--- config.mk ---
export PLATFORM = asap7
export DESIGN_NAME = inc_arbiter
export DESIGN_NICKNAME = d
export VERILOG_FILES = /design/src/rtl/inc_arbiter.sv
export SDC_FILE = /design/constraint.sdc
export NUM_CORES = 1
export LEC_CHECK = 0
export ABC_AREA = 1
export BUFFER_PORTS_ARGS = -buffer_cell BUFx2_ASAP7_75t_R
export CORE_MARGIN = 2
export CORE_UTILIZATION = 25
export CORNER = TC
export DETAILED_ROUTE_END_ITERATION = 7
export HOLD_SLACK_MARGIN = 10.0
export SETUP_SLACK_MARGIN = 10.0
export SLEW_MARGIN = 5
export SYNTH_ARGS = -nofsm -noshare
export SYNTH_HDL_FRONTEND = slang
export SYNTH_SLANG_ARGS = --single-unit
--- constraint.sdc ---
# times in ps, capacitances in fF
create_clock -name clk -period 219 [get_ports clk]
set_input_delay 43.8 -clock clk [delete_from_list [all_inputs] [get_ports clk]]
set_output_delay 43.8 -clock clk [all_outputs]
set_load 2 [all_outputs]
--- src/rtl/inc_arbiter.sv ---
// Two requesters share one registered +1 datapath.
// A round-robin pointer picks the winner when both requesters are valid.
module inc_arbiter #(
  parameter int WIDTH = 8
) (
  input  logic             clk,
  input  logic             rst,
  input  logic             req0_valid,
  input  logic [WIDTH-1:0] req0_data,
  output logic             req0_ready,
  input  logic             req1_valid,
  input  logic [WIDTH-1:0] req1_data,
  output logic             req1_ready,
  output logic             res_valid,
  output logic [WIDTH-1:0] res_data,
  output logic             res_carry,
  output logic             res_id,
  input  logic             res_ready
);

  logic             last;
  logic             grant_id;
  logic             can_accept;
  logic             xfer;
  logic [WIDTH-1:0] operand;
  logic [WIDTH:0]   sum;

  // On contention the requester that did not win last time goes next.
  // With only one requester valid, that requester wins.
  assign grant_id   = (req0_valid && req1_valid) ? ~last : req1_valid;
  assign can_accept = !res_valid || res_ready;

  // Readies are forced low during reset so no operand is consumed on that edge.
  assign req0_ready = !rst && can_accept && req0_valid && !grant_id;
  assign req1_ready = !rst && can_accept && req1_valid &&  grant_id;
  assign xfer       = req0_ready || req1_ready;

  assign operand = grant_id ? req1_data : req0_data;
  assign sum     = {1'b0, operand} + {{WIDTH{1'b0}}, 1'b1};

  // NOTE: sequential state uses non-blocking assignments so every register
  // samples the pre-edge values, regardless of statement order.
  always_ff @(posedge clk) begin
    if (rst) begin
      res_valid <= 1'b0;
      res_data  <= '0;
      res_carry <= 1'b0;
      res_id    <= 1'b0;
      last      <= 1'b1;
    end else if (xfer) begin
      res_valid <= 1'b1;
      res_data  <= sum[WIDTH-1:0];
      res_carry <= sum[WIDTH];
      res_id    <= grant_id;
      last      <= grant_id;
    end else if (res_ready) begin
      res_valid <= 1'b0;
    end
  end

endmodule

--- asap7_excerpts/config.mk ---
# Excerpt of asap7/config.mk
# The design's config.mk overrides what is set with ?=.
export DONT_USE_CELLS          = *x1p*_ASAP7* *xp*_ASAP7*
export DONT_USE_CELLS          += SDF* ICG*
export PLACE_DENSITY ?= 0.60
export MIN_ROUTING_LAYER       ?= M2
export MIN_CLK_ROUTING_LAYER   ?= M4
export MAX_ROUTING_LAYER       ?= M7
--- asap7_excerpts/tech.lef ---
# Excerpt of asap7/lef/asap7_tech_1x_201209.lef
LAYER M1
  TYPE ROUTING ;
  DIRECTION VERTICAL ;
  PITCH 0.036 ;
  WIDTH 0.018 ;
END M1
LAYER M2
  TYPE ROUTING ;
  DIRECTION HORIZONTAL ;
  WIDTH 0.018 ;
  PITCH 0.045 0.036 ;
END M2
LAYER M3
  TYPE ROUTING ;
  DIRECTION VERTICAL ;
  PITCH 0.036 ;
  WIDTH 0.018 ;
END M3
LAYER M4
  TYPE ROUTING ;
  DIRECTION HORIZONTAL ;
  PITCH 0.048 ;
  WIDTH 0.024 ;
END M4
LAYER M5
  TYPE ROUTING ;
  DIRECTION VERTICAL ;
  PITCH 0.048 ;
  WIDTH 0.024 ;
END M5
LAYER M6
  TYPE ROUTING ;
  DIRECTION HORIZONTAL ;
  PITCH 0.064 ;
  WIDTH 0.032 ;
END M6
LAYER M7
  TYPE ROUTING ;
  DIRECTION VERTICAL ;
  PITCH 0.064 ;
  WIDTH 0.032 ;
  TYPE ROUTING ;
  DIRECTION VERTICAL ;
END M7
# Excerpt of asap7/lef/asap7sc7p5t_28_R_1x_220121a.lef
SITE asap7sc7p5t
  CLASS CORE ;
  SIZE 0.054 BY 0.270 ;
END asap7sc7p5t
--- asap7_excerpts/setRC.tcl ---
# Excerpt of asap7/setRC.tcl
# Resistance in kohm and capacitance in fF, per um of wire. Final timing uses extracted values instead.
set_layer_rc -layer M2 -resistance 4.62311E-02 -capacitance 1.84542E-01
set_layer_rc -layer M3 -resistance 3.63251E-02 -capacitance 1.53955E-01
set_layer_rc -layer M4 -resistance 2.03083E-02 -capacitance 1.89434E-01
set_layer_rc -layer M5 -resistance 1.93005E-02 -capacitance 1.71593E-01
set_layer_rc -layer M6 -resistance 1.18619E-02 -capacitance 1.76146E-01
set_layer_rc -layer M7 -resistance 1.25311E-02 -capacitance 1.47030E-01
set_wire_rc -signal -resistance 3.23151E-02 -capacitance 1.73323E-01
set_wire_rc -clock -resistance 5.13971E-02 -capacitance 1.44549E-01
--- asap7_excerpts/cells.lib ---
/* Excerpt of the cell library that the flow read, with its values unchanged. It holds, for a
   selection of cell families, the type with the most total area after synthesis of the first run.
   Some cells of the worst setup path after layout of the first run are included. Some of that
   path's arcs have their delay table, with only the index points near the path's slews and loads.
   All files have the units and conditions of the first. Everything else is left out. */
/* asap7/lib/NLDM/asap7sc7p5t_INVBUF_RVT_TT_nldm_220122.lib.gz */
library (asap7sc7p5t_INVBUF_RVT_TT_nldm_211120) {
  delay_model : table_lookup;
  capacitive_load_unit (1,ff);
  leakage_power_unit : "1pW";
  time_unit : "1ps";
  voltage_unit : "1V";
  nom_temperature : 25;
  nom_voltage : 0.7;
  operating_conditions (PVT_0P7V_25C) {
    process : 1;
    temperature : 25;
    voltage : 0.7;
  }
  lu_table_template (delay_template_7x7_x1) {
    variable_1 : input_net_transition;
    variable_2 : total_output_net_capacitance;
  }
  cell (BUFx2_ASAP7_75t_R) {
    area : 0.0729;
    pin (Y) {
      direction : output;
      function : "A";
      timing () {
        related_pin : "A";
        timing_sense : positive_unate;
        timing_type : combinational;
        cell_rise (delay_template_7x7_x1) {
          index_1 ("20, 40, 80");
          index_2 ("2.88, 5.76");
          values ( \
            "25.515, 31.5351", \
            "31.04, 37.1229", \
            "38.488, 44.615" \
          );
        }
      }
    }
    pin (A) {
      direction : input;
      capacitance : 0.534279;
    }
  }
  cell (INVx1_ASAP7_75t_R) {
    area : 0.04374;
    leakage_power () {
      value : 51.1588;
    }
    pin (Y) {
      direction : output;
      function : "!A";
    }
    pin (A) {
      direction : input;
      capacitance : 0.619928;
    }
  }
}
/* asap7/lib/NLDM/asap7sc7p5t_SEQ_RVT_TT_nldm_220123.lib */
library (asap7sc7p5t_SEQ_RVT_TT_nldm_220123) {
  cell (DFFHQNx1_ASAP7_75t_R) {
    area : 0.2916;
    leakage_power () {
      value : 229.737;
    }
    pin (QN) {
      direction : output;
      function : "IQN";
    }
    pin (CLK) {
      direction : input;
      capacitance : 0.474736;
    }
    pin (D) {
      direction : input;
      capacitance : 0.558822;
    }
    ff (IQN,IQNN) {
      clocked_on : "CLK";
      next_state : "!D";
    }
  }
}
/* asap7/lib/NLDM/asap7sc7p5t_SIMPLE_RVT_TT_nldm_211120.lib.gz */
library (asap7sc7p5t_SIMPLE_RVT_TT_nldm_211120) {
  lu_table_template (delay_template_7x7_x1) {
    variable_1 : input_net_transition;
    variable_2 : total_output_net_capacitance;
  }
  cell (AND3x2_ASAP7_75t_R) {
    area : 0.10206;
    pin (Y) {
      direction : output;
      function : "(A * B * C)";
      timing () {
        related_pin : "C";
        timing_sense : positive_unate;
        timing_type : combinational;
        cell_fall (delay_template_7x7_x1) {
          index_1 ("10, 20, 40");
          index_2 ("1.44, 2.88");
          values ( \
            "19.4887, 22.4499", \
            "23.2296, 26.1804", \
            "29.616, 32.6338" \
          );
        }
      }
    }
    pin (A) {
      direction : input;
      capacitance : 0.590458;
    }
    pin (B) {
      direction : input;
      capacitance : 0.550805;
    }
    pin (C) {
      direction : input;
      capacitance : 0.584114;
    }
  }
  cell (NAND2x1_ASAP7_75t_R) {
    area : 0.08748;
    leakage_power () {
      value : 91.2355;
    }
    pin (Y) {
      direction : output;
      function : "(!A) + (!B)";
    }
    pin (A) {
      direction : input;
      capacitance : 0.990183;
    }
    pin (B) {
      direction : input;
      capacitance : 0.990331;
    }
  }
  cell (NAND2x2_ASAP7_75t_R) {
    area : 0.1458;
    pin (Y) {
      direction : output;
      function : "(!A) + (!B)";
      timing () {
        related_pin : "B";
        timing_sense : negative_unate;
        timing_type : combinational;
        cell_rise (delay_template_7x7_x1) {
          index_1 ("10, 20, 40");
          index_2 ("2.88, 5.76");
          values ( \
            "13.3457, 19.2224", \
            "16.9193, 22.8014", \
            "22.6464, 30.0821" \
          );
        }
      }
    }
    pin (A) {
      direction : input;
      capacitance : 1.92205;
    }
    pin (B) {
      direction : input;
      capacitance : 2.03952;
    }
  }
  cell (NOR2x1_ASAP7_75t_R) {
    area : 0.08748;
    leakage_power () {
      value : 82.0628;
    }
    pin (Y) {
      direction : output;
      function : "(!A * !B)";
    }
    pin (A) {
      direction : input;
      capacitance : 1.00136;
    }
    pin (B) {
      direction : input;
      capacitance : 1.01718;
    }
  }
  cell (NOR2x2_ASAP7_75t_R) {
    area : 0.1458;
    pin (Y) {
      direction : output;
      function : "(!A * !B)";
      timing () {
        related_pin : "B";
        timing_sense : negative_unate;
        timing_type : combinational;
        cell_fall (delay_template_7x7_x1) {
          index_1 ("20, 40, 80");
          index_2 ("1.44, 2.88, 5.76");
          values ( \
            "11.8038, 14.945, 20.0166", \
            "15.4181, 19.7415, 26.3428", \
            "20.3562, 26.1443, 35.2838" \
          );
        }
      }
    }
    pin (A) {
      direction : input;
      capacitance : 1.93079;
    }
    pin (B) {
      direction : input;
      capacitance : 2.05083;
    }
  }
}
== Use of the excerpt's cells after synthesis of the first run ==
{| class="wikitable"
|+ Instances and area
! cell type !! count !! area of all instances (µm²)
|-
| DFFHQNx1 || 12 || 3.499
|-
| NAND2x1 || 24 || 2.100
|-
| NAND2x2 || 10 || 1.458
|-
| INVx1 || 25 || 1.094
|-
| NOR2x1 || 10 || 0.875
|-
| NOR2x2 || 2 || 0.292
|-
| AND3x2 || 1 || 0.102
|-
| BUFx2 || 1 || 0.073
|-
| other types (16) || 48 || 5.307
|-
| total || 133 || 14.799
|}

== Cell delays on the worst setup path of the routed design of the first run ==
With extracted wires. A load is pins plus wire; the timer also models wire resistance, so a delay can differ from the table's value at that load.

* Path type: reg-to-reg
* Clock arrival at the launching flip-flop: 40.1 ps

{| class="wikitable"
|+ Arc by arc
! cell type !! arc !! edge in and out !! wire delay to the input (ps) !! slew at the input (ps) !! load capacitance (fF) !! arc delay (ps) !! output arrival (ps)
|-
| DFFHQNx1 || CLK->QN || rise->rise || 0.0 || 20.7 || 2.56 || 63.0 || 103.1
|-
| INVx2 || A->Y || rise->fall || 0.2 || 34.8 || 1.71 || 12.6 || 115.9
|-
| AOI21x1 || A2->Y || fall->rise || 0.1 || 13.9 || 2.12 || 18.1 || 134.1
|-
| BUFx2 || A->Y || rise->rise || 0.2 || 25.6 || 3.88 || 29.0 || 163.3
|-
| NAND2x1 || B->Y || rise->fall || 0.2 || 21.7 || 1.15 || 12.2 || 175.7
|-
| NAND2x1 || B->Y || fall->rise || 0.1 || 13.9 || 2.97 || 20.7 || 196.5
|-
| NOR2x2 || B->Y || rise->fall || 0.2 || 33.7 || 5.11 || 22.7 || 219.5
|-
| NAND2x2 || B->Y || fall->rise || 0.5 || 26.4 || 4.05 || 21.2 || 241.3
|-
| INVx2 || A->Y || rise->fall || 0.2 || 25.8 || 1.93 || 11.7 || 253.2
|-
| AND3x2 || C->Y || fall->fall || 0.1 || 12.9 || 2.09 || 21.8 || 275.1
|-
| NOR2x2 || B->Y || fall->rise || 0.2 || 11.4 || 0.64 || 8.5 || 283.8
|}

* Arrival time: 283.8 ps
* Data required time: 248.6 ps
* Slack: -35.2 ps

==> impl_results.md, run 1 <==
* IO Port Bufs at 33
* Crit-path max FO at 4
* Sw Ratio at around a third
* Routability cong. at about 0.52
* TritonCTS Buffers at 3
* VDD IR max at about 1400 uV
* #FFs+latches synth at 12
* Fin crit share at 116.1%
* Wire per inst at ~1.3 um
* Final Core Density at 38.40%
* Clock power frac at 16.5%
* Reg2Reg Depth at 10
* Fin crit period at approximately 250 ps
* Fin nets at 210
* Vias in the first global route at around 1100
* Final setup violating endpoints at 11
* PnR Total Power at 0.2063 mW
* Crit-path cells: INVx2 -> AOI21x1 -> BUFx2 -> NAND2x1 -> NAND2x1 -> NOR2x2 -> NAND2x2 -> INVx2 -> AND3x2 -> NOR2x2
* # Max-Cap Violations at 0
* Maximum number of pins on one net before global-route repair at 12
* Internal power at 0.1338 mW
* Most frequent cell after synthesis: INVx1
* First-pass GRT wire length at 519 um
* CTS H-tree depth at 1
* Post-synthesis cell type count at 24
* Worst Hold End: res_valid$_SDFFE_PP0P_
* Slew Limit Fails at 0
* Reg2reg end: res_data[7]$_SDFFE_PP0P_
* Syn Area/Cell at approximately 0.11 sq um
* Antenna-violating nets left at 0
* Hold Vio Cnt, Final at 0
* Relative slew slack at approximately 87%
* Slowest stage delay, CP at approximately 63 ps
* Post-Route WL at around 300 um
* Placeable Area at approximately 56 sq um
* Clock Skews at a little under 2 ps
* Yosys warning count at 1
* Setup_tns at -288.8 ps
* Clock Tree Root: BUFx2
* Failing checks: setup timing
* Clock tree sinks at 12
* Via density at 4.498
* Min-Delay Path Class: in2reg
* Register area at 3.499 sq um
* Die height at around 12 um
* CTS max path bufs at 2
* Worst path slowest cell: DFFHQNx1
* Post-synthesis cell area at between 10 and 15 sq um
* Die ar. at about 140 sq um
* Min-delay src: res_ready
* Via count at around 1100
* NetSw at 0.07242 mW
* TritonRoute pass-1 iters at 4
* RSZ-0062 raised after global routing: yes
* Area of the multi-input gates at a little under 10 sq um
* Seq/Total Area, Yosys at 23.65%
* Fmax at 3934 MHz
* Clock tree from TritonCTS: done
* Sequential group share of total power at between 30% and 40%
* Layout fillers at 330
* Largest cells by area after synthesis: DFFHQNx1, NAND2x1, NAND2x2
* Required time of the critical path at 249 ps
* Gr ovfl total at 0
* WP data arrival at ~280 ps
* Pwr dens at 9677 nW/um^2
* Final setup margin at -35.21 ps
* Startpoint type of the worst setup path: register
* Post-synth top cells: INVx1, NAND2x1, DFFHQNx1
* Share of cells above drive strength 1 at between 50% and 60%
* Status: finished, violations left
* Row cnt at 27
* Async set or reset register ratio after synthesis at 0%
* Post-DP HPWL at roughly 270 um
* Starting Density at between 20% and 30%
* Diode count at 0
* Total Routing Usage GR at 2.918%
* Pre-CTS setup slack at -40.34 ps
* Worst-margin pin slew at ~43 ps
* Hold depth at 3
* Gate Count Post-Synth at ~130
* Initial DRC count at between 40 and 50
* Area delta synth->final at 44.04%
* Synth Flop Type: DFFHQNx1
* Logic pwr share at a little under half
* RR Startpoint: last$_SDFFE_PP1P_
* Cell taking the most area after synthesis: DFFHQNx1
* Ports at 34
* Clock-pin slew reported for the worst setup and hold paths after clock tree synthesis at between 20 and 25 ps
* Die width at about 12 um
* R2R Setup Slk at -35 ps
* Critical path type: reg2reg
* LEAKAGE at around 18 nW
* Synth top area share at between 20% and 30%
* Post-Syn Nets at approximately 150
* CP Capture Type: register
* Clock Latency Late Sink at about 40 ps
* DRC at 0
## metal layers
layer  wire, um  GRT usage, %  vias up
M3          124         5.028       41
M7            0             0        -
M1            -             -      505
M5           21         1.559        0
M4           25         1.430       17
M6            0             0        0
M2          131         6.367      521
## per-stage QoR
stage,cells,hold WS (ps),cell area [sq um]
after floorplan,133,63.79,14.80
after global placement,232,66.50,19.90
after detailed placement,232,65.97,19.90
after CTS,240,37.79,21.16
after global routing,241,37.13,21.32
final,241,38.02,21.32
## sequential cells by signal, summed over array words and instances (netlist names)
| name | cells |
|---|---|
| res_valid | 1 |
| last | 1 |
| res_carry | 1 |
| res_data | 8 |
| res_id | 1 |
## critical path: cells and delay by family, from the launching register on
| kind | cells | cell delay (ps) |
|---|---|---|
| AND/OR/NAND/NOR | 6 | 107 |
| buffers and inverters | 3 | 53 |
| flip-flops | 1 | 63 |
| AO/OA/AOI/OAI | 1 | 18 |
## placed cells by master, fill, tap and decap left out, types with 2 or more instances in the layout
master | Yosys | routed
OA21x2 | 8 | 8
NOR2x2 | 2 | 4
INVx2 | 6 | 7
NOR2x1 | 10 | 8
BUFx2 | 1 | 35
AND2x2 | 3 | 2
DFFHQNx1 | 12 | 12
NAND2x1 | 24 | 21
BUFx3 | 0 | 14
XOR2x1 | 2 | 2
XOR2x2 | 2 | 2
AOI21x1 | 7 | 7
OAI21x1 | 5 | 5
INVx1 | 25 | 24
AO21x1 | 5 | 5
NAND2x2 | 10 | 13
BUFx6f | 3 | 9
## what timing repair did
action                     CTS  global route
hold buffers                 0             0
setup buffers                4             1
gates resized for setup     15             2
gates cloned                 1             0
setup endpoints to repair   12            12
pin swaps                    7             2
## power groups by stage
stage	Clock (mW)	Combinational, mW	Sequential (mW)
final	0.0341	0.0975	0.0748
after global routing	0.0370	0.103	0.0750
after CTS	0.0344	0.0977	0.0748
after detailed placement	0	0.0909	0.0773
after global placement	0	0.0906	0.0773
after floorplan	0	0.0636	0.0770
## how the worst max path moves through the flow
| stage | startpoint | endpoint | slack (ps) | cells after the start |
|---|---|---|---|---|
| 3_3_place_gp | req0_valid | res_data[7]$_SDFFE_PP0P_ | -39 | 12 |
| 3_5_place_dp | req0_valid | res_data[7]$_SDFFE_PP0P_ | -40 | 12 |
| 5_1_grt | last$_SDFFE_PP1P_ | res_data[7]$_SDFFE_PP0P_ | -45 | 10 |
| 4_1_cts | last$_SDFFE_PP1P_ | res_data[6]$_SDFFE_PP0P_ | -36 | 12 |
| 6_report | last$_SDFFE_PP1P_ | res_data[7]$_SDFFE_PP0P_ | -35 | 10 |
| 2_1_floorplan | last$_SDFFE_PP1P_ | res_data[7]$_SDFFE_PP0P_ | -30 | 9 |
## final cells by class
type / count / share of cell area [%]
tap: 54 / 7.387
sequential: 12 / 16.42
multi-input combinational: 85 / 45.08
clock buffer: 3 / 1.026
timing repair buffer: 55 / 22.85
inverter: 32 / 7.250
## logic make-up after synthesis
logic type	share of synthesized area (%)
AND/OR/NAND/NOR	36.55
flip-flops	23.65
buffers and inverters	13.79
AO/OA/AOI/OAI	21.48
XOR/XNOR	4.532
Note: power is estimated with default switching activity, not from simulation.
==> inputs of run 2 (changes only) <==
- ABC_AREA: 1 -> default
- PLACE_DENSITY: default -> 0.56
- TNS_END_PERCENT: default -> 10
==> impl_results.md, run 2 <==
* Post-synthesis cell area at 12.06 sq um (-19%)
* Worst path slowest cell: DFFHQNx1
* Worst-margin pin slew at 79.50 ps (+36.98 ps)
* Row cnt at 25 (-7.4%)
* Die ar. at 119.8 sq um (-12%)
* DRC at 0 (unchanged)
* Clock power frac at 22.9% (+6.4 points)
* Fin crit period at 247.7 ps (-6.554 ps)
* Crit-path cells: NOR2x2 -> NOR2x2 -> BUFx6f -> AND3x1 -> BUFx3
* Pre-CTS setup slack at -30.64 ps (+9.703 ps)
* Leading cell types in the layout, fill and taps excluded: BUFx2, BUFx3, DFFHQNx1, INVx1, OA211x2
* VDD IR max at 1979 uV (+37%)
* Required time of the critical path at 175 ps (-73 ps)
* Gr ovfl total at 0 (unchanged)
* Gate Count Post-Synth at 100 (-25%)
* Final Instance Area at 18.63 sq um (-13%)
* Seq/Total Area, Yosys at 29.02% (+5.4 points)
* GR peak layer: M3
* Logic pwr share at 39.1% (-8.2 points)
* Clock Skews at 4.156 ps (+2.192 ps)
* Final setup violating endpoints at 11 (unchanged)
* Initial DRC count at 29 (-36%)
* Cell taking the most area after synthesis: DFFHQNx1
* M4 global-route usage at 1.353% (-0.077 points)
* Routability cong. at 0.5173 (-1.0%)
* CP Capture Type: output pin
* Pwr dens at 10670 nW/um^2 (+10%)
* Post-Syn Nets at 121 (-21%)
* LEAKAGE at 16.63 nW (-6.7%)
* Fin crit share at 113.1% (-3.0 points)
* Slowest stage delay, CP at 66 ps (+3 ps)
* WP data arrival at 204 ps (-80 ps)
* Hold Vio Cnt, Final at 0 (unchanged)
* Vias in the first global route at 1091 (-4.0%)
* TritonCTS Buffers at 3 (unchanged)
* Layout fillers at 262 (-21%)
* Clock-pin slew reported for the worst setup and hold paths after clock tree synthesis at 26 ps (+5 ps)
* Wire per inst at 1.555 um (+24%)
* Min Hold Slack at 41.69 ps (+3.679 ps)
* Post-Route WL at 325 um (+7.3%)
* Total Routing Usage GR at 3.277% (+0.36 points)
* #FFs+latches synth at 12 (unchanged)
* Largest cells by area after synthesis: DFFHQNx1, OA211x2, OA21x2
* Post-DP HPWL at 277.2 um (+2.7%)
* NetSw at 0.05998 mW (-17%)
* # Max-Cap Violations at 0 (unchanged)
* Failing checks: setup timing
* Critical path type: reg2out
* Die width at 10.94 um (-6.4%)
* Async set or reset register ratio after synthesis at 0% (unchanged)
* Clock tree sinks at 12 (unchanged)
* Buf+Inv Stages, Crit Path at 2 (-1)
* Ports at 34 (unchanged)
* Synth top area share at 29.02% (+5.4 points)
* Internal power at 0.1387 mW (+3.7%)
* RSZ-0062 raised after global routing: yes
* Final setup margin at -28.65 ps (+6.554 ps)
* Share of cells above drive strength 1 at 62.26% (+9.3 points)
* Area post-placement at 17.39 sq um (-13%)
* Startpoint type of the worst setup path: register
* Status: finished, violations left
* Area delta synth->final at 54.53%
* Most frequent CP cell: NOR2x2
* Leading cell type in the layout, fill and taps excluded: BUFx2
* Min-Delay Path Class: in2reg
* Yosys warning count at 1 (unchanged)
* Max reg flops at 8 (unchanged)
* Clock Tree Root: BUFx2
* Fin nets at 181 (-14%)
* Global routing usage on M2 at 6.113% (-0.25 points)
* Maximum number of pins on one net before global-route repair at 10 (-2)
* CTS Hold Bufs at 0 (unchanged)
* Sequential group share of total power at 38.0% (+1.8 points)
* Slew Limit Fails at 0 (unchanged)
* Starting Density at 26.05% (-0.61 points)
* Clock tree from TritonCTS: done
* Final Core Density at 40.25% (+1.8 points)
* Crit-path max FO at 3 (-1)
* TritonRoute pass-1 iters at 2 (-2)
* Relative slew slack at 75.16% (-12 points)
* Fmax at 4038 MHz (+2.6%)
* Antenna-violating nets left at 0 (unchanged)
* Placeable Area at 46.29 sq um (-17%)
* Via count at 1133 (+4.5%)
* GR Layer Usage M3 at 6.141% (+1.1 points)
* Clock Latency Late Sink at 43 ps (+3 ps)
* Setup_tns at -190.6 ps (+98.24 ps)
* CTS H-tree depth at 1 (unchanged)
* Worst path top cell family by delay: flip-flops
* Diode count at 0 (unchanged)
* Biggest register: res_data
* CTS max path bufs at 2 (unchanged)
* Post-synthesis cell type count at 26 (+8.3%)
* First-pass GRT wire length at 511 um (-1.5%)
* Syn Area/Cell at 0.1206 sq um (+8.4%)
* Via density at 5.421 (+21%)
* Die height at 10.94 um (-6.4%)
* Sw Ratio at 30.18% (-4.9 points)
* Post-synth top cells: DFFHQNx1, INVx1, AO21x1, OA211x2, OA21x2
* Synth Flop Type: DFFHQNx1
* IO Port Bufs at 33 (unchanged)
[run 2: cell count changes in the layout (fill, tap and decap cells not counted), sizes merged, moves of 5 or more]
cell,change
OR3,+5
OA211,+8
BUF,+6
NOR2,-7
AOI21,-7
INV,-19
AND3,+6
NAND2,-30
[run 2: final cells by class]
type	instances	area (sq um)	area share [%]
tap	50	1.458	7.825
timing repair buffer	60	5.103	27.39
clock buffer	4	0.3353	1.800
multi-input combinational	70	7.625	40.92
inverter	13	0.6124	3.286
sequential	12	3.499	18.78
[run 2: final timing paths]
path,start,end,slack (ps),cells after the start
setup / recovery,res_valid$_SDFFE_PP0P_,req0_ready,-29,5
hold / removal,rst,res_data[0]$_SDFFE_PP0P_,42,3
hold reg to reg,res_data[0]$_SDFFE_PP0P_,res_data[0]$_SDFFE_PP0P_,59,1
setup reg to reg,last$_SDFFE_PP1P_,res_data[7]$_SDFFE_PP0P_,-26,7
[run 2: routing by layer]
layer  up-vias  part of all wire (%)  routed length (um)
M7           -                     0                   0
M6           0                     0                   0
M5           0                   8.9                  29
M4          22                   7.7                  25
M3          61                    46                 149
M2         586                    37                 120
M1         464                     -                   -
[run 2: logic make-up after synthesis]
logic type	count (synthesis)	synth area share (%)
xor gates and xnor gates	5	6.651
and+or+nand+nor	32	24.79
AOI/OAI and AO/OA	33	30.23
buffers and inverters	18	9.311
DFF	12	29.02
[run 2: worst min-delay path: stages]
cell and delay, ps:
BUFx2 17, BUFx3 24, AOI211x1 12
[run 2: per-stage QoR]
step / std cells / total power [mW]
floorplan: 100 / 0.1236
global placement: 199 / 0.1494
detailed placement: 199 / 0.1497
global route: 209 / 0.2059
CTS: 208 / 0.1990
finish: 209 / 0.1987
[run 2: repair_timing]
item | CTS | global route
gates cloned | 0 | 0
resized for setup | 6 | 3
setup buffers | 5 | 1
pin swaps | 12 | 4
endpoints found under the setup margin | 11 | 12
[run 2: power by group through the flow]
stage | combinational [mW] | sequential, mW | clock, mW
after floorplan | 0.0460 | 0.0775 | 0
after global placement | 0.0714 | 0.0780 | 0
after detailed placement | 0.0716 | 0.0781 | 0
after CTS | 0.0775 | 0.0755 | 0.0461
after global routing | 0.0815 | 0.0758 | 0.0485
final | 0.0777 | 0.0755 | 0.0456
==> inputs of run 3 (changes only) <==
==> constraint.sdc (replaced) <==
# times in ps, capacitances in fF
create_clock -name clk -period 219 [get_ports clk]
set_input_delay 21.9 -clock clk [delete_from_list [all_inputs] [get_ports clk]]
set_output_delay 21.9 -clock clk [all_outputs]
set_load 2 [all_outputs]
==> impl_results.md, run 3 (synthesis results as in run 2) <==
* Status: finished, violations left
* Failing checks: setup timing
* Reg2reg end: res_data[5]$_SDFFE_PP0P_
* Clock-pin slew reported for the worst setup and hold paths after clock tree synthesis at 27 ps (about the same)
* LEAKAGE at 16.51 nW (-0.72%)
* Leading cell type in the layout, fill and taps excluded: BUFx2
* Final setup violating endpoints at 9 (-2)
* Internal power at 0.1368 mW (-1.4%)
* Max reg flops at 8 (unchanged)
* Reg2Reg Depth at 6 (-1)
* Relative slew slack at 73.84% (-1.3 points)
* Clock Tree Root: BUFx2
* Slew Limit Fails at 0 (unchanged)
* WP data arrival at 267 ps (+63 ps)
* Final setup margin at -17.08 ps (+11.57 ps)
* Fin crit period at 236.1 ps (-11.57 ps)
* Antenna-violating nets left at 0 (unchanged)
* R2R Setup Slk at -17 ps (+9 ps)
* Initial DRC count at 31 (+6.9%)
* Crit-path cells: BUFx3 -> OA211x2 -> AO21x2 -> AND3x4 -> XNOR2x2 -> OAI21x1
* Die ar. at 119.8 sq um (unchanged)
* CTS H-tree depth at 1 (unchanged)
* Hold Vio Cnt, Final at 0 (unchanged)
* CTS Hold Bufs at 0 (unchanged)
* Worst Hold End: res_data[0]$_SDFFE_PP0P_
* IO Port Bufs at 33 (unchanged)
* TritonRoute pass-1 iters at 4 (+2)
* Worst-margin pin slew at 83.72 ps (+4.217 ps)
* Gr ovfl total at 0 (unchanged)
* First-pass GRT wire length at 518 um (+1.4%)
* RSZ-0062 raised after global routing: yes
* Die height at 10.94 um (unchanged)
* Clock Skews at 3.794 ps (-0.3624 ps)
* # Max-Cap Violations at 0 (unchanged)
* Routability cong. at 0.5107 (-1.3%)
* Biggest register: res_data
* Logic pwr share at 38.1% (-1.0 points)
* Sw Ratio at 30.97% (+0.78 points)
* Startpoint type of the worst setup path: register
* Share of cells above drive strength 1 at 60.13% (-2.1 points)
* TritonCTS Buffers at 3 (unchanged)
* Fin crit share at 107.8% (-5.3 points)
* Buf+Inv Stages, Crit Path at 1 (-1)
* Crit path from: last$_SDFFE_PP1P_
* Ports at 34 (unchanged)
* Diode count at 0 (unchanged)
* Min-delay src: req1_data[0]
* Die width at 10.94 um (unchanged)
* Via density at 5.337 (-1.6%)
* Clock power frac at 23.8% (+0.9 points)
* Layout fillers at 266 (+1.5%)
* Total Routing Usage GR at 3.304% (+0.028 points)
* Placeable Area at 46.29 sq um (unchanged)
* Starting Density at 26.05% (unchanged)
* Critical path type: reg2reg
* DRC at 0 (unchanged)
* CTS max path bufs at 2 (unchanged)
* Placed Cells incl. Taps at 197 (-1.0%)
* Clock Latency Late Sink at 43 ps (about the same)
* Sequential group share of total power at 38.1% (about the same)
* Area delta synth->final at 52.84%
* Vias in the first global route at 1140 (+4.5%)
* Row cnt at 25 (unchanged)
* NetSw at 0.06138 mW (+2.3%)
* Via count at 1110 (-2.0%)
* Clock tree sinks at 12 (unchanged)
* CP Capture Type: register
* Area of the multi-input gates at 7.655 sq um (+0.38%)
* Wire per inst at 1.587 um (+2.0%)
* Worst path slowest cell: DFFHQNx1
* Clock tree from TritonCTS: done
* Pwr dens at 10760 nW/um^2 (+0.85%)
* CP Depth at 6 (+1)
* Leading cell types in the layout, fill and taps excluded: BUFx2, BUFx3, INVx1, DFFHQNx1
* Fin cells at 208 (-0.48%)
* VDD IR max at 1600 uV (-19%)
* Crit-path max FO at 4 (+1)
* Slowest stage delay, CP at 68 ps (+2 ps)
* RR Startpoint: last$_SDFFE_PP1P_
* Maximum number of pins on one net before global-route repair at 10 (unchanged)
* Fin nets at 180 (-0.55%)
* Post-Route WL at 330 um (+1.5%)
* Worst path top cell family by delay: compound AO/OA/AOI/OAI gates
* Fmax at 4236 MHz (+4.9%)
* Post-DP HPWL at 278.4 um (+0.43%)
* Required time of the critical path at 250 ps (+75 ps)
* Register area at 3.499 sq um (unchanged)
* Min-Delay Path Class: in2reg
* Hold depth at 3 (unchanged)
* Final Core Density at 39.81% (-0.44 points)
## run 3: changes by cell type in the layout (fill, tap and decap cells not counted), sizes merged
cell,previous run,this run
BUF,64,63
## run 3: final cells by class
type | count | area share [%]
inverters | 13 | 3.244
flip-flops and latches | 12 | 18.99
clock buffers | 4 | 1.820
repair buffers | 59 | 26.50
well taps | 50 | 7.911
multi-input cells | 70 | 41.53
## run 3: how the worst max path moves through the flow
stage	slack (ps)	to
2_1_floorplan	-20	res_data[5]$_SDFFE_PP0P_
6_report	-17	res_data[5]$_SDFFE_PP0P_
5_1_grt	-23	req0_ready
4_1_cts	-19	res_data[5]$_SDFFE_PP0P_
3_5_place_dp	-20	res_data[7]$_SDFFE_PP0P_
3_3_place_gp	-14	res_data[7]$_SDFFE_PP0P_
## run 3: worst reg2reg max path, delay by kind of cell (launching register included)
family	cells	stage delay (ps)
and+or+nand+nor	1	29
DFF	1	68
xor gates and xnor gates	1	27
buffers and inverters	1	29
AOI/OAI and AO/OA	3	71
## run 3: metrics by stage
| stage | TNS [ps] | hold WS (ps) | setup slack, ps | area (sq um) | total power [mW] |
|---|---|---|---|---|---|
| 2_1_floorplan | -47.21 | 41.88 | -20.26 | 12.25 | 0.1236 |
| 3_3_place_gp | -55.53 | 59.51 | -14.39 | 17.28 | 0.1490 |
| 3_5_place_dp | -85.98 | 58.36 | -20.19 | 17.28 | 0.1495 |
| 4_1_cts | -122.6 | 17.81 | -19.05 | 18.12 | 0.1980 |
| 5_1_grt | -172.6 | 14.92 | -23.03 | 18.43 | 0.2050 |
| 6_report | -121.0 | 16.74 | -17.08 | 18.43 | 0.1982 |
## run 3: power by group through the flow
stage	clock network (mW)	logic, mW	registers (mW)
6_report	0.0472	0.0755	0.0755
5_1_grt	0.0503	0.0790	0.0758
4_1_cts	0.0477	0.0747	0.0756
3_5_place_dp	0	0.0714	0.0781
3_3_place_gp	0	0.0709	0.0781
2_1_floorplan	0	0.0460	0.0775
## run 3: per-layer routing
metal	GRT usage (%)	routed length (um)	vias to the layer above
M7	0	0	-
M6	0	0	0
M5	2.375	28	0
M4	1.353	26	21
M3	6.343	153	55
M1	-	-	462
M2	6.131	121	572
## run 3: repair_timing
item	in CTS	in global routing
setup endpoints to repair	10	11
hold endpoints to repair	0	0
pin swaps	11	9
setup buffers	5	2
gates resized for setup	1	3
